[src/rtl/keypad_scan_param.sv]
// keypad_scan_param
// Scans an NROWS x NCOLS matrix keypad by driving one column low at a time
// and watching the (pulled-up, active-low) row lines. A detected key is
// debounced, reported once as a key event, optionally auto-repeated while
// held, and debounced again on release before scanning resumes.
//
// Ports
//   clk        : system clock, rising edge
//   reset      : synchronous, active-high
//   rows       : row lines, active low (asynchronous to clk)
//   cols       : column drive, scanned column low, others high
//   key_valid  : one-cycle pulse per key event
//   key_code   : row*NCOLS+col of the last event, held between events
//   key_repeat : qualifies key_valid; 1 = auto-repeat event
//   key_held   : high while a debounced key is held (including release debounce)
//   last_key   : most recent non-repeat key code
//   prev_key   : non-repeat key code before last_key
module keypad_scan_param #(
  parameter int NROWS           = 4,
  parameter int NCOLS           = 4,
  parameter int SCAN_CYCLES     = 4,
  parameter int DEBOUNCE_CYCLES = 8,
  parameter int REPEAT_EN       = 0,
  parameter int REPEAT_CYCLES   = 64,
  localparam int KW = ($clog2(NROWS*NCOLS) < 1) ? 1 : $clog2(NROWS*NCOLS)
) (
  input  logic             clk,
  input  logic             reset,
  input  logic [NROWS-1:0] rows,
  output logic [NCOLS-1:0] cols,
  output logic             key_valid,
  output logic [KW-1:0]    key_code,
  output logic             key_repeat,
  output logic             key_held,
  output logic [KW-1:0]    last_key,
  output logic [KW-1:0]    prev_key
);

  localparam int RW = ($clog2(NROWS) < 1)           ? 1 : $clog2(NROWS);
  localparam int CW = ($clog2(NCOLS) < 1)           ? 1 : $clog2(NCOLS);
  localparam int DW = ($clog2(SCAN_CYCLES) < 1)     ? 1 : $clog2(SCAN_CYCLES);
  localparam int BW = ($clog2(DEBOUNCE_CYCLES) < 1) ? 1 : $clog2(DEBOUNCE_CYCLES);
  localparam int PW = ($clog2(REPEAT_CYCLES) < 1)   ? 1 : $clog2(REPEAT_CYCLES);

  localparam logic [CW-1:0] COL_LAST   = CW'(NCOLS - 1);
  localparam logic [DW-1:0] DWELL_LAST = DW'(SCAN_CYCLES - 1);
  localparam logic [BW-1:0] DEB_LAST   = BW'(DEBOUNCE_CYCLES - 1);
  // The HELD cycle that first sees the row high already counts as one of
  // the release samples, so RELEASE itself needs one fewer.
  localparam logic [BW-1:0] REL_LAST   = BW'((DEBOUNCE_CYCLES >= 2) ? DEBOUNCE_CYCLES - 2 : 0);
  localparam logic [PW-1:0] RPT_LAST   = PW'(REPEAT_CYCLES - 1);

  typedef enum logic [1:0] {
    SCAN     = 2'd0,
    DEBOUNCE = 2'd1,
    HELD     = 2'd2,
    RELEASE  = 2'd3
  } state_e;

  state_e          state_q, state_d;
  logic [NROWS-1:0] sync1_q, sync2_q;
  logic [CW-1:0]   col_idx_q, col_idx_d;
  logic [RW-1:0]   row_idx_q, row_idx_d;
  logic [DW-1:0]   dwell_q, dwell_d;
  logic [BW-1:0]   cnt_q, cnt_d;
  logic [PW-1:0]   rpt_q, rpt_d;
  logic            key_valid_q, key_valid_d;
  logic            key_repeat_q, key_repeat_d;
  logic            key_held_q, key_held_d;
  logic [KW-1:0]   key_code_q, key_code_d;
  logic [KW-1:0]   last_key_q, last_key_d;
  logic [KW-1:0]   prev_key_q, prev_key_d;

  logic            low_found;
  logic [RW-1:0]   low_row;
  logic            locked_low;
  logic [KW-1:0]   new_code;

  always_ff @(posedge clk) begin
    if (reset) begin
      sync1_q      <= '1;
      sync2_q      <= '1;
      state_q      <= SCAN;
      col_idx_q    <= '0;
      row_idx_q    <= '0;
      dwell_q      <= '0;
      cnt_q        <= '0;
      rpt_q        <= '0;
      key_valid_q  <= 1'b0;
      key_repeat_q <= 1'b0;
      key_held_q   <= 1'b0;
      key_code_q   <= '0;
      last_key_q   <= '0;
      prev_key_q   <= '0;
    end else begin
      sync1_q      <= rows;
      sync2_q      <= sync1_q;
      state_q      <= state_d;
      col_idx_q    <= col_idx_d;
      row_idx_q    <= row_idx_d;
      dwell_q      <= dwell_d;
      cnt_q        <= cnt_d;
      rpt_q        <= rpt_d;
      key_valid_q  <= key_valid_d;
      key_repeat_q <= key_repeat_d;
      key_held_q   <= key_held_d;
      key_code_q   <= key_code_d;
      last_key_q   <= last_key_d;
      prev_key_q   <= prev_key_d;
    end
  end

  // Lowest-index row currently reading low.
  always_comb begin
    low_found = 1'b0;
    low_row   = '0;
    for (int unsigned r = 0; r < NROWS; r++) begin
      if (!sync2_q[r] && !low_found) begin
        low_found = 1'b1;
        low_row   = RW'(r);
      end
    end
  end

  assign locked_low = ~sync2_q[row_idx_q];
  assign new_code   = KW'(int'(row_idx_q) * NCOLS + int'(col_idx_q));

  always_comb begin
    state_d      = state_q;
    col_idx_d    = col_idx_q;
    row_idx_d    = row_idx_q;
    dwell_d      = dwell_q;
    cnt_d        = cnt_q;
    rpt_d        = rpt_q;
    key_valid_d  = 1'b0;
    key_repeat_d = 1'b0;
    key_code_d   = key_code_q;
    last_key_d   = last_key_q;
    prev_key_d   = prev_key_q;

    case (state_q)
      SCAN: begin
        // Rows are only sampled on the last dwell cycle, after the new
        // column drive has had time to pass through the synchronizer.
        if (dwell_q == DWELL_LAST) begin
          dwell_d = '0;
          if (low_found) begin
            row_idx_d = low_row;
            cnt_d     = '0;
            state_d   = DEBOUNCE;
          end else begin
            col_idx_d = (col_idx_q == COL_LAST) ? '0 : col_idx_q + 1'b1;
          end
        end else begin
          dwell_d = dwell_q + 1'b1;
        end
      end

      DEBOUNCE: begin
        if (!locked_low) begin
          state_d = SCAN;
          dwell_d = '0;
          cnt_d   = '0;
        end else if (cnt_q == DEB_LAST) begin
          state_d     = HELD;
          cnt_d       = '0;
          rpt_d       = '0;
          key_valid_d = 1'b1;
          key_code_d  = new_code;
          last_key_d  = new_code;
          prev_key_d  = last_key_q;
        end else begin
          cnt_d = cnt_q + 1'b1;
        end
      end

      HELD: begin
        if (!locked_low) begin
          state_d = RELEASE;
          cnt_d   = '0;
        end else if (REPEAT_EN != 0) begin
          if (rpt_q == RPT_LAST) begin
            rpt_d        = '0;
            key_valid_d  = 1'b1;
            key_repeat_d = 1'b1;
            key_code_d   = new_code;
          end else begin
            rpt_d = rpt_q + 1'b1;
          end
        end
      end

      RELEASE: begin
        // rpt_q is left untouched here so a bounce back to HELD resumes
        // the repeat interval rather than restarting it.
        if (locked_low) begin
          state_d = HELD;
        end else if (cnt_q == REL_LAST) begin
          state_d   = SCAN;
          col_idx_d = '0;
          dwell_d   = '0;
          cnt_d     = '0;
        end else begin
          cnt_d = cnt_q + 1'b1;
        end
      end

      default: state_d = SCAN;
    endcase

    key_held_d = (state_d == HELD) || (state_d == RELEASE);
  end

  always_comb begin
    cols            = '1;
    cols[col_idx_q] = 1'b0;
  end

  assign key_valid  = key_valid_q;
  assign key_repeat = key_repeat_q;
  assign key_held   = key_held_q;
  assign key_code   = key_code_q;
  assign last_key   = last_key_q;
  assign prev_key   = prev_key_q;

endmodule

[config.mk]
export PLATFORM = asap7
export DESIGN_NAME = keypad_scan_param
export DESIGN_NICKNAME = d
export VERILOG_FILES = /design/src/rtl/keypad_scan_param.sv
export SDC_FILE = /design/constraint.sdc
export NUM_CORES = 1
export LEC_CHECK = 0
export BUFFER_PORTS_ARGS = -buffer_cell BUFx2_ASAP7_75t_R
export CELL_PAD_IN_SITES_DETAIL_PLACEMENT = 0
export CELL_PAD_IN_SITES_GLOBAL_PLACEMENT = 1
export CORE_MARGIN = 1
export CORE_UTILIZATION = 44
export CORNER = BC
export CTS_CLUSTER_DIAMETER = 8
export DETAILED_ROUTE_END_ITERATION = 10
export GPL_ROUTABILITY_DRIVEN = 0
export GPL_TIMING_DRIVEN = 0
export PLACE_DENSITY = 0.88
export REMOVE_ABC_BUFFERS = 1
export SETUP_SLACK_MARGIN = 15.0
export SYNTH_ARGS = -nofsm -noshare
export SYNTH_HDL_FRONTEND = slang
export SYNTH_SLANG_ARGS = --single-unit
[constraint.sdc]
# times in ps, capacitances in fF
create_clock -name clk -period 219 [get_ports clk]
set_input_delay 21.9 -clock clk [delete_from_list [all_inputs] [get_ports clk]]
set_output_delay 21.9 -clock clk [all_outputs]
set_load 1 [all_outputs]
[asap7_excerpts/config.mk]
# Excerpt of asap7/config.mk
# A value set with ?= is a default, which the design's own settings replace.
export DONT_USE_CELLS          = *x1p*_ASAP7* *xp*_ASAP7*
export DONT_USE_CELLS          += SDF* ICG*
export PLACE_DENSITY ?= 0.60
export MIN_ROUTING_LAYER       ?= M2
export MIN_CLK_ROUTING_LAYER   ?= M4
export MAX_ROUTING_LAYER       ?= M7
[asap7_excerpts/tech.lef]
# Excerpt of asap7/lef/asap7_tech_1x_201209.lef
LAYER M2
  TYPE ROUTING ;
  DIRECTION HORIZONTAL ;
  WIDTH 0.018 ;
  PITCH 0.045 0.036 ;
END M2
LAYER M3
  TYPE ROUTING ;
  DIRECTION VERTICAL ;
  PITCH 0.036 ;
  WIDTH 0.018 ;
END M3
LAYER M4
  TYPE ROUTING ;
  DIRECTION HORIZONTAL ;
  PITCH 0.048 ;
  WIDTH 0.024 ;
END M4
LAYER M5
  TYPE ROUTING ;
  DIRECTION VERTICAL ;
  PITCH 0.048 ;
  WIDTH 0.024 ;
END M5
LAYER M6
  TYPE ROUTING ;
  DIRECTION HORIZONTAL ;
  PITCH 0.064 ;
  WIDTH 0.032 ;
END M6
LAYER M7
  TYPE ROUTING ;
  DIRECTION VERTICAL ;
  PITCH 0.064 ;
  WIDTH 0.032 ;
  TYPE ROUTING ;
  DIRECTION VERTICAL ;
END M7
# Excerpt of asap7/lef/asap7sc7p5t_28_R_1x_220121a.lef
SITE asap7sc7p5t
  CLASS CORE ;
  SIZE 0.054 BY 0.270 ;
END asap7sc7p5t
[asap7_excerpts/setRC.tcl]
# Excerpt of asap7/setRC.tcl
# kohm/um and fF/um, for estimates until the routed wires are extracted.
set_layer_rc -layer M2 -resistance 4.62311E-02 -capacitance 1.84542E-01
set_layer_rc -layer M3 -resistance 3.63251E-02 -capacitance 1.53955E-01
set_layer_rc -layer M4 -resistance 2.03083E-02 -capacitance 1.89434E-01
set_layer_rc -layer M5 -resistance 1.93005E-02 -capacitance 1.71593E-01
set_layer_rc -layer M6 -resistance 1.18619E-02 -capacitance 1.76146E-01
set_layer_rc -layer M7 -resistance 1.25311E-02 -capacitance 1.47030E-01
set_wire_rc -signal -resistance 3.23151E-02 -capacitance 1.73323E-01
set_wire_rc -clock -resistance 5.13971E-02 -capacitance 1.44549E-01
[asap7_excerpts/cells.lib]
/* An excerpt, not the whole library; the values are those that the flow read. It holds, for a
   selection of cell families, the type with the most instances after synthesis of run 1. Some cells
   of the worst setup path after synthesis of run 1 are included. Some of that path's arcs have
   their delay table, with only the index points near the path's slews and loads. Of an arc's
   conditions, only those that set its delay on the path are kept. All files have the units and
   conditions of the first. Everything else is left out. */
/* asap7/lib/NLDM/asap7sc7p5t_INVBUF_RVT_FF_nldm_220122.lib.gz */
library (asap7sc7p5t_INVBUF_RVT_FF_nldm_211120) {
  delay_model : table_lookup;
  capacitive_load_unit (1,ff);
  leakage_power_unit : "1pW";
  time_unit : "1ps";
  voltage_unit : "1V";
  nom_temperature : 0;
  nom_voltage : 0.77;
  operating_conditions (PVT_0P77V_0C) {
    process : 1;
    temperature : 0;
    voltage : 0.77;
  }
  lu_table_template (delay_template_7x7_x1) {
    variable_1 : input_net_transition;
    variable_2 : total_output_net_capacitance;
  }
  cell (BUFx6f_ASAP7_75t_R) {
    area : 0.1458;
    pin (Y) {
      direction : output;
      function : "A";
      timing () {
        related_pin : "A";
        timing_sense : positive_unate;
        timing_type : combinational;
        cell_rise (delay_template_7x7_x1) {
          index_1 ("10, 20");
          index_2 ("2.88, 5.76, 11.52");
          values ( \
            "12.7552, 14.4453, 17.3573", \
            "15.2904, 17.0001, 19.9247" \
          );
        }
      }
    }
    pin (A) {
      direction : input;
      capacitance : 1.33316;
      rise_capacitance : 1.33316;
      fall_capacitance : 1.32962;
    }
  }
  cell (INVx1_ASAP7_75t_R) {
    area : 0.04374;
    leakage_power () {
      value : 32.6162;
    }
    pin (Y) {
      direction : output;
      function : "!A";
    }
    pin (A) {
      direction : input;
      capacitance : 0.683716;
      rise_capacitance : 0.683678;
      fall_capacitance : 0.683716;
    }
  }
}
/* asap7/lib/NLDM/asap7sc7p5t_OA_RVT_FF_nldm_211120.lib.gz */
library (asap7sc7p5t_OA_RVT_FF_nldm_211120) {
  lu_table_template (delay_template_7x7_x1) {
    variable_1 : input_net_transition;
    variable_2 : total_output_net_capacitance;
  }
  cell (OA211x2_ASAP7_75t_R) {
    area : 0.11664;
    leakage_power () {
      value : 109.87;
    }
    pin (Y) {
      direction : output;
      function : "(A1 * B * C) + (A2 * B * C)";
      timing () {
        related_pin : "B";
        timing_sense : positive_unate;
        timing_type : combinational;
        when : "(A1 * !A2 * C)";
        cell_rise (delay_template_7x7_x1) {
          index_1 ("5, 10");
          index_2 ("1.44, 2.88, 5.76");
          values ( \
            "19.9853, 22.859, 27.6357", \
            "21.0047, 23.8775, 28.6563" \
          );
        }
      }
    }
    pin (A1) {
      direction : input;
      capacitance : 0.541166;
      rise_capacitance : 0.536639;
      fall_capacitance : 0.541166;
    }
    pin (A2) {
      direction : input;
      capacitance : 0.570419;
      rise_capacitance : 0.570067;
      fall_capacitance : 0.570419;
    }
    pin (B) {
      direction : input;
      capacitance : 0.437017;
      rise_capacitance : 0.437017;
      fall_capacitance : 0.430291;
    }
    pin (C) {
      direction : input;
      capacitance : 0.447261;
      rise_capacitance : 0.447261;
      fall_capacitance : 0.439142;
    }
  }
}
/* asap7/lib/NLDM/asap7sc7p5t_SIMPLE_RVT_FF_nldm_211120.lib.gz */
library (asap7sc7p5t_SIMPLE_RVT_FF_nldm_250407) {
  lu_table_template (delay_template_7x7) {
    variable_1 : input_net_transition;
    variable_2 : total_output_net_capacitance;
  }
  cell (NAND2x1_ASAP7_75t_R) {
    area : 0.08748;
    cell_leakage_power : 73.0228;
    leakage_power () {
      value : 73.0228;
    }
    pin (Y) {
      direction : output;
      function : "(!A) + (!B)";
    }
    pin (A) {
      direction : input;
      capacitance : 1.07898;
      rise_capacitance : 1.07898;
      fall_capacitance : 1.04531;
    }
    pin (B) {
      direction : input;
      capacitance : 1.08055;
      rise_capacitance : 1.07894;
      fall_capacitance : 1.08055;
    }
  }
  cell (OR2x2_ASAP7_75t_R) {
    area : 0.08748;
    cell_leakage_power : 106.799;
    leakage_power () {
      value : 106.799;
    }
    pin (Y) {
      direction : output;
      function : "(A) + (B)";
      timing () {
        related_pin : "B";
        timing_sense : positive_unate;
        timing_type : combinational;
        cell_rise (delay_template_7x7) {
          index_1 ("10, 20");
          index_2 ("1.44, 2.88");
          values ( \
            "15.043, 17.3886", \
            "17.8193, 20.1622" \
          );
        }
      }
    }
    pin (A) {
      direction : input;
      capacitance : 0.574119;
      rise_capacitance : 0.561511;
      fall_capacitance : 0.574119;
    }
    pin (B) {
      direction : input;
      capacitance : 0.572042;
      rise_capacitance : 0.572042;
      fall_capacitance : 0.571471;
    }
  }
}
/* asap7/lib/NLDM/asap7sc7p5t_SEQ_RVT_FF_nldm_220123.lib */
library (asap7sc7p5t_SEQ_RVT_FF_nldm_220123) {
  lu_table_template (delay_template_7x7) {
    variable_1 : input_net_transition;
    variable_2 : total_output_net_capacitance;
  }
  cell (DFFHQNx1_ASAP7_75t_R) {
    area : 0.2916;
    leakage_power () {
      value : 150.698;
    }
    pin (QN) {
      direction : output;
      function : "IQN";
      timing () {
        related_pin : "CLK";
        timing_sense : non_unate;
        timing_type : rising_edge;
        cell_rise (delay_template_7x7) {
          index_1 ("5, 10, 20");
          index_2 ("2.88, 5.76, 11.52");
          values ( \
            "42.5329, 51.6495, 67.6078", \
            "44.0722, 53.2093, 69.1807", \
            "46.6707, 55.7888, 71.7458" \
          );
        }
      }
    }
    pin (CLK) {
      direction : input;
      capacitance : 0.52201;
      rise_capacitance : 0.517449;
      fall_capacitance : 0.52201;
    }
    pin (D) {
      direction : input;
      capacitance : 0.62135;
      rise_capacitance : 0.62135;
      fall_capacitance : 0.619256;
    }
    ff (IQN,IQNN) {
      clocked_on : "CLK";
      next_state : "!D";
    }
  }
}
# After elaboration in Yosys (flattened, before gate mapping)
# Index checks and enable logic that the tools add are counted.
[word_totals]
reg_bits = 29
elab_cells = 93
[op_classes]
n_addsub = 4
n_lt_le_gt_ge = 3
n_eq_ne = 16
mux = 37
bitwise_logic = 3
reduce_logical = 19
[op_table]
columns = ["op", "n"]
rows = [
  ["$mux W2", 16],
  ["$mux W3", 7],
  ["$ne A2 B2 Y1 const B", 7],
  ["$eq A2 B2 Y1 const B", 6],
  ["$pmux W3 S4", 1],
  ["$mux W1", 8],
  ["$pmux W2 S4", 1],
  ["$reduce_and A4 Y1", 2],
  ["$eq A3 B3 Y1 const B", 2],
  ["$lt A2 B3 Y1 const B", 2],
  ["$pmux W2 S3", 1],
  ["$reduce_and A3 Y1", 2],
  ["$logic_not A1 Y1", 5],
  ["$reduce_and A5 Y1", 1],
  ["$add A2 B1 Y2 const B", 2],
  ["$add A4 B2 Y4", 1],
  ["$logic_and A1 B1 Y1", 4],
  ["$not A4 Y4", 1],
  ["$pmux W2 S2", 1],
  ["$add A3 B1 Y3 const B", 1],
  ["$reduce_bool A3 Y1", 1],
  ["$reduce_or A3 Y1", 1],
  ["$bmux W1 S2", 1],
  ["$demux W1 S2", 1],
  ["other kinds (6)", 7],
]

# Depth between registers and ports, before layout
# Gate-level depths: netlist of run 1.
[logic_depth]
ltp_word = 14
ltp_mapped = 7
depth_no_buf = 5

# Worst setup path after synthesis of run 1
# OpenSTA, ideal clock, no wires.
[synth_timing]
kind = "register -> register"
start = "reg sync2_q[2]"
end = "reg last_key_q[2], in the netlist last_key[2]"
arrival_time_ps = 165.5
required_time_ps = 203.8
path_slack_ps = 38.3
path_stages_with_launch = 7
synth_period_minus_slack_ps = 180.7
path_cell_list = "DFFHQNx1 -> AND2x2 -> AO211x2 -> AND4x2 -> BUFx6f -> OR2x2 -> OA211x2"
[synth_via]
elab_chain_cells = 4
[synth_rtl]
columns = ["item", "line_no", "text"]
rows = [
  ["start: declaration", "61", "logic [NROWS-1:0] sync1_q, sync2_q;"],
  ["start signal: assignment", "97", "sync2_q <= sync1_q;"],
  ["$bmux W1 S2", "125", "assign locked_low = ~sync2_q[row_idx_q];"],
  ["$mux W1 (not written as such)", "125", ""],
  ["$not A1 Y1 (no source line)", "-", ""],
  ["$reduce_and A3 Y1 (no source line)", "-", ""],
  ["end signal: assignment", "108", "last_key_q <= last_key_d;"],
  ["end: declaration", "71", "logic [KW-1:0] last_key_q, last_key_d;"],
]
# Every way passes these cells. The select of a mux whose other input is x is not followed.
# A chain may end at the register's enable or synchronous reset.

# Worst setup path in the final report of run 1
[layout_timing]
start = "reg state_q[0]"
end = "reg prev_key_q[1], in the netlist prev_key[1]"
[layout_via]
elab_chain_cells = 2
[layout_rtl]
columns = ["item", "line_no", "text"]
rows = [
  ["start: declaration", "60", "state_e state_q, state_d;"],
  ["start signal: assignment", "98", "state_q <= state_d;"],
  ["$eq A2 B1 Y1", "141", "case (state_q)"],
  ["$reduce_and A3 Y1 (no source line)", "-", ""],
  ["end signal: assignment", "109", "prev_key_q <= prev_key_d;"],
  ["end: declaration", "72", "logic [KW-1:0] prev_key_q, prev_key_d;"],
]
# Every way passes these cells.

# The excerpt's cells in the synthesized netlist of run 1
[synth_cell_usage]
columns = ["cell_type", "n", "area_um2"]
rows = [
  ["DFFHQNx1", 28, 8.165],
  ["INVx1", 17, 0.744],
  ["NAND2x1", 15, 1.312],
  ["OA211x2", 11, 1.283],
  ["OR2x2", 11, 0.962],
  ["BUFx6f", 2, 0.292],
  ["other types (26)", 78, 8.034],
  ["total", 162, 20.791],
]

# Worst setup path after synthesis of run 1, arc by arc
# OpenSTA, ideal clock, no wires.
[synth_launch]
kind = "register -> register"
launch_clock_arrival_ps = 0.0
[synth_arcs]
columns = ["cell_type", "arc", "edges", "input_transition_ps", "fanout", "output_load_fF", "arc_delay_ps", "out_arrival_ps"]
rows = [
  ["DFFHQNx1", "CLK to QN", "rise to rise", 0.0, 4, 2.97, 41.3, 41.3],
  ["AND2x2", "A to Y", "rise to rise", 26.4, 3, 2.76, 20.5, 61.8],
  ["AO211x2", "B to Y", "rise to rise", 12.6, 5, 3.89, 23.6, 85.4],
  ["AND4x2", "B to Y", "rise to rise", 16.7, 4, 3.05, 31.0, 116.4],
  ["BUFx6f", "A to Y", "rise to rise", 17.1, 10, 7.28, 17.0, 133.4],
  ["OR2x2", "B to Y", "rise to rise", 10.9, 1, 0.44, 13.7, 147.1],
  ["OA211x2", "B to Y", "rise to rise", 5.3, 1, 0.62, 18.4, 165.5],
]
[synth_capture]
arrival_time_ps = 165.5
required_time_ps = 203.8
path_slack_ps = 38.3

==> metrics.csv, run 1 <==
stage,metric,value,unit
die,Floorplan Core Area,45.9,um2
place,quantity of I/O buffers inserted on ports,23,
setup_path,worst-path fanout max,13,
logic_synthesis,async set or reset register ratio after synthesis,0,
timing,time the final worst path needs with I/O delays and setup,197,ps
pwr,Leakage,15.3,nW
run,reported max-cap violation count,0,
global_routing,global routing usage summed across all routing layers,0.0538,
detailed_routing,wire length on M2,129,um
detailed_routing,routed via count divided by cell count,5.96,
clock_network,Max clock buf depth,2,
setup_path,Critical Path Max Stage Delay,59,ps
logic_synthesis,Seq cells post-synth,28,
hold_path,Cells on Worst Hold Path,3,
setup_path,type of element capturing the critical path,flop,
die,die area,78.7,um2
setup_path,r2r startpoint,state_q[0],
detailed_routing,M4 WL,27,um
logic_synthesis,simple-gate portion of the synthesized area,0.262,
clock_network,CTS root buffer,BUFx2_ASAP7_75t_R,
global_routing,via count of the first global-routing pass,1315,
place,post-place setup slack,23.4,ps
detailed_routing,Initial DRC Count,34,
setup_path,critical path data arrival time,228,ps
clock_network,count of clock tree sinks,28,
cells_and_area,number of nets in the finished design,187,
timing,unrepaired setup endpoints after global routing,false,
detailed_routing,post-DR wirelength/cell,1.42,um
setup_path,startpoint class of the critical path,flop,
detailed_routing,count of vias placed by the detailed router,1364,
timing,number of endpoints failing setup at the final stage,0,
detailed_routing,DRC violation count after routing,0,
clock_network,number of levels in the clock H-tree,1,
setup_path,CP top delay family,simple AND/OR/NAND/NOR gates,
logic_synthesis,post-synthesis xor/xnor area fraction,0,
place,Area after DPL,22.7,um2
global_routing,largest net degree at the start of global routing,24,
logic_synthesis,synth top area cells,"DFFHQNx1_ASAP7_75t_R (39%), NAND2x1_ASAP7_75t_R (6.3%), OA211x2_ASAP7_75t_R (6.2%)",
setup_path,depth of the most critical reg-to-reg path,5,
setup_path,"Critical Path, Cell by Cell",INVx1 > AND2x2 > AND4x2 > OR2x4 > OA211x2,
setup_path,FF-to-FF setup slack,22,ps
timing,worst-case clock skew,4.16,ps
pwr,total power,0.303,mW
logic_synthesis,number of instances in the synthesized netlist,162,
cells_and_area,Antenna diodes,0,
die,height of the chip,8.87,um
setup_path,Critical Path RT,251,ps
logic_synthesis,number of distinct standard cells referenced by the synthesized netlist,32,
timing,Pins Over Slew Limit,0,
setup_path,critical path class,reg -> reg,
clock_network,clock tree from TritonCTS,built,
global_routing,wire length of the first global-routing pass,551,um
logic_synthesis,count of synthesis-stage warnings from yosys,1,
logic_synthesis,compound-gate portion of the synthesized area,0.244,
setup_path,startpoint of the most critical setup path,state_q[0],
setup_path,total stage count of the critical path,5,
timing,final hold violation count,0,
timing,Worst Tran Pin Value,111,ps
cells_and_area,post-route design area,23.3,um2
cells_and_area,area growth from synthesis to final layout,12.1,%
setup_path,crit path buf inv count,1,
place,total half-perimeter wirelength after legalization and detailed placement,253,um
logic_synthesis,cell accounting for the most synthesized area,DFFHQNx1_ASAP7_75t_R,
timing,relative slew slack,0.652,
timing,Fin Setup TNS,0,ps
die,row cnt,25,
timing,ratio of final minimum period to clock period,0.897,
pwr,peak ir drop on the vdd network,3.16,mV
detailed_routing,Routed Wire Length,326,um
die,number of top-level pins,25,
timing,final hold slack,7.56,ps
hold_path,Worst Hold Launch,rows[1],
logic_synthesis,Synth Cell Area,20.8,um2
global_routing,overflow left after global routing,0,
hold_path,Hold Crit Class,in -> reg,
clock_network,Inserted Clock Buffers,3,
timing,worst-case setup margin in the final layout,22.5,ps
timing,maximum clock frequency,5090,MHz
setup_path,slowest library cell on the worst path,DFFHQNx1_ASAP7_75t_R,
clock_network,post-CTS clock slew at the launch and capture registers of the worst setup and hold paths,33,ps
clock_network,clock latency on the worst-skew pair,38,ps
logic_synthesis,area share of the largest cell type after synthesis,0.393,
logic_synthesis,adder-cell area share of the yosys netlist,0,
detailed_routing,DRT Pass-1 Iters,2,
detailed_routing,remaining antenna violation count after routing,0,
logic_synthesis,main combinational cell family by area after synthesis,simple AND/OR/NAND/NOR gates,
logic_synthesis,post-synthesis sequential area ratio,0.393,
cells_and_area,ratio of cells with drive above 1 in the final layout,0.413,
cells_and_area,"non-filler cells, final",229,
logic_synthesis,syn avg cell area,0.128,um2
place,Post-Place Cells,221,
detailed_routing,M3 wire length,157,um
cells_and_area,utilization after layout,0.507,
die,initial standard-cell utilization of the core,0.453,
status,outcome,completed,
die,Die X,8.87,um
pwr,ratio of total power to cell area,13000,nW/um2
logic_synthesis,predominant post-synthesis flop cell,DFFHQNx1_ASAP7_75t_R,
[registers in the layout (all words and copies together), names as in the netlist]
signal and cells:
prev_key 4, sync1_q 4, row_idx_q 2, sync2_q 4, col_idx_q 2, last_key 4
cnt_q 3, key_valid 1, key_held 1, dwell_q 2, state_q 1
[worst min-delay path: stages]
cell and delay (ps):
BUFx2_ASAP7_75t_R 10, BUFx2_ASAP7_75t_R 12, OR2x2_ASAP7_75t_R 15
[path summary, 6_finish.rpt]
path                      end
setup / recovery  prev_key[1]
hold / removal     sync1_q[1]
setup reg to reg  prev_key[1]
hold reg to reg    sync2_q[3]
[what timing repair did]
| item | 4_1_cts | 5_1_grt |
|---|---|---|
| setup buffers | 0 | 0 |
| gates resized for setup | 0 | 0 |
| hold buffers | 5 | 0 |
| hold endpoints to repair | 7 | 0 |
[Yosys cell counts, drive strengths merged (4+ instances only)]
cell    instances
AO21            9
NAND2          15
AND2            8
INV            19
AOI21           7
NOR2            6
OR4             4
BUF            14
DFFHQN         28
OR2            14
AND4            4
OA211          11
[layout make-up]
cell class                 instances  area, um2
tie                                1     0.0437
fill                             226       22.6
inverter                          19      0.860
sequential                        28       8.16
tap                               50       1.46
timing repair buffer              28       2.04
clock buffer                       3      0.219
multi-input combinational        100       10.5
[power breakdown]
| group | leakage (nW) | switching, mW | internal [mW] |
|---|---|---|---|
| Sequential | 4.37 | 0.00612 | 0.196 |
| Combinational | 10.8 | 0.0144 | 0.0136 |
| Clock | 0.130 | 0.0538 | 0.0189 |
| Total | 15.3 | 0.0743 | 0.229 |
[layout by cell type, fill, tap and decap left out, drive strengths merged, types with 3 or more instances in the layout]
cell type / count
NOR2: 6
DFFHQN: 28
OA21: 3
INV: 19
BUF: 31
AOI21: 7
AND3: 3
OR4: 4
NAND2: 15
AND4: 4
OR2: 14
AO21: 9
OA211: 11
AND2: 8
[routing by layer]
metal | share of wire | global-route usage
M5 | 0.031 | 0.0177
M6 | 0 | 0
M3 | 0.48 | 0.114
M2 | 0.40 | 0.105
M4 | 0.083 | 0.0243
M7 | 0 | 0
[kinds of logic after synthesis]
group           after synthesis
buf+inv                      33
flops                        28
other cells                   1
simple gates                 58
compound gates               42
Power figures use the tool's default switching activity.
==> run 2: changes to the inputs <==
--- a/config.mk
+++ b/config.mk
@@ -14,7 +14,6 @@
 export CTS_CLUSTER_DIAMETER = 8
 export DETAILED_ROUTE_END_ITERATION = 10
 export GPL_ROUTABILITY_DRIVEN = 0
-export GPL_TIMING_DRIVEN = 0
 export PLACE_DENSITY = 0.88
 export REMOVE_ABC_BUFFERS = 1
 export SETUP_SLACK_MARGIN = 15.0
==> metrics.csv, run 2 (same netlist as run 1, synthesis figures left out) <==
stage,metric,value,unit
status,outcome,completed,
die,height of the chip,8.87,um
clock_network,Post-CTS Resized,0,
global_routing,via count of the first global-routing pass,1356,
pwr,Leakage,15.7,nW
timing,ratio of final minimum period to clock period,0.885,
hold_path,Hold Crit Class,in -> reg,
pwr,total power,0.319,mW
detailed_routing,DRT Pass-1 Iters,2,
timing,number of endpoints failing setup at the final stage,0,
timing,final hold violation count,0,
clock_network,CTS root buffer,BUFx2_ASAP7_75t_R,
detailed_routing,count of vias placed by the detailed router,1398,
detailed_routing,routed via count divided by cell count,6.00,
die,die area,78.7,um2
setup_path,type of element capturing the critical path,flop,
timing,Pins Over Slew Limit,0,
place,total half-perimeter wirelength after legalization and detailed placement,280,um
global_routing,largest net degree at the start of global routing,16,
setup_path,critical path class,reg -> reg,
die,Die X,8.87,um
clock_network,number of levels in the clock H-tree,1,
clock_network,hold_buf cts,5,
cells_and_area,number of nets in the finished design,190,
clock_network,clock tree from TritonCTS,built,
timing,maximum clock frequency,5160,MHz
timing,worst-case clock skew,3.90,ps
timing,relative slew slack,0.818,
setup_path,startpoint class of the critical path,flop,
clock_network,post-CTS clock slew at the launch and capture registers of the worst setup and hold paths,34,ps
global_routing,global routing usage summed across all routing layers,0.0584,
setup_path,critical path data arrival time,224,ps
cells_and_area,area taken by multi-input logic gates,10.5,um2
timing,time the final worst path needs with I/O delays and setup,194,ps
die,initial standard-cell utilization of the core,0.453,
clock_network,count of clock tree sinks,28,
timing,Worst Tran Pin Value,58.2,ps
clock_network,Inserted Clock Buffers,3,
detailed_routing,remaining antenna violation count after routing,0,
pwr,peak ir drop on the vdd network,3.22,mV
cells_and_area,area growth from synthesis to final layout,13.9,%
die,row cnt,25,
detailed_routing,post-DR wirelength/cell,1.50,um
detailed_routing,Routed Wire Length,350,um
cells_and_area,final-layout fill cell count,258,
detailed_routing,DRC violation count after routing,0,
setup_path,FF-to-FF setup slack,25,ps
clock_network,Max clock buf depth,2,
die,number of top-level pins,25,
clock_network,clock latency on the worst-skew pair,39,ps
setup_path,Critical Path RT,249,ps
global_routing,wire length of the first global-routing pass,583,um
die,Floorplan Core Area,45.9,um2
cells_and_area,"leading cell types in the layout, fill and taps excluded","BUFx2_ASAP7_75t_R (31), DFFHQNx1_ASAP7_75t_R (28), INVx1_ASAP7_75t_R (17), NAND2x1_ASAP7_75t_R (15)",
pwr,ratio of total power to cell area,13500,nW/um2
cells_and_area,Sequential cell area,8.16,um2
setup_path,worst-path fanout max,13,
detailed_routing,Initial DRC Count,31,
run,reported max-cap violation count,0,
clock_network,setup fix buffers added after clock tree synthesis,0,
cells_and_area,ratio of cells with drive above 1 in the final layout,0.426,
cells_and_area,most common library cell in the layout ignoring fill and taps,BUFx2_ASAP7_75t_R,
timing,Fin Setup TNS,0,ps
cells_and_area,Antenna diodes,0,
global_routing,overflow left after global routing,0,
timing,unrepaired setup endpoints after global routing,false,
place,quantity of I/O buffers inserted on ports,23,
[run 2: routing by layer]
metal	global-route usage	vias up	wire length, um
M7	0	-	0
M2	0.117	745	132
M4	0.0180	15	22
M5	0.0249	0	13
M3	0.124	52	180
M6	0	0	0
M1	-	586	-
[run 2: stage by stage]
| stage | std cells | area (um2) | setup WS, ps | hold slack [ps] | utilization |
|---|---|---|---|---|---|
| CTS | 233 | 23.7 | 26.4 | 5.36 | 0.516 |
| detailed placement | 224 | 23.0 | 26.5 | 30.9 | 0.500 |
| global route | 233 | 23.7 | 20.2 | 3.13 | 0.516 |
| floorplan | 148 | 19.6 | 33.7 | 16.6 | - |
| finish | 233 | 23.7 | 25.3 | 5.40 | 0.516 |
| global placement | 224 | 23.0 | 28.6 | 30.8 | 0.500 |
[run 2: layout make-up]
type | count | share of cell area
Clock buffer | 4 | 0.0142
Inverter | 19 | 0.0363
Multi-Input combinational cell | 100 | 0.444
Sequential cell | 28 | 0.345
Tap cell | 50 | 0.0616
Tie cell | 1 | 0.00185
Timing Repair Buffer | 31 | 0.0973
[run 2: worst max-delay path, cell delays in order (launching register included)]
cell and delay [ps]:
DFFHQNx1_ASAP7_75t_R 51, AND2x2_ASAP7_75t_R 21, AO211x2_ASAP7_75t_R 24, AND4x2_ASAP7_75t_R 43
OR2x4_ASAP7_75t_R 26, OA211x2_ASAP7_75t_R 19
[run 2: final timing paths]
path / startpoint / end / cells past startpoint
setup reg to reg: sync2_q[2] / prev_key[1] / 5
hold / removal: rows[0] / sync1_q[0] / 3
setup / recovery: sync2_q[2] / prev_key[1] / 5
hold reg to reg: sync1_q[0] / sync2_q[0] / 1
[run 2: power by group]
part | total (mW) | switching [mW] | internal [mW]
clock | 0.0879 | 0.0581 | 0.0298
combinational | 0.0298 | 0.0153 | 0.0145
sequential | 0.202 | 0.00549 | 0.196
total | 0.319 | 0.0789 | 0.240
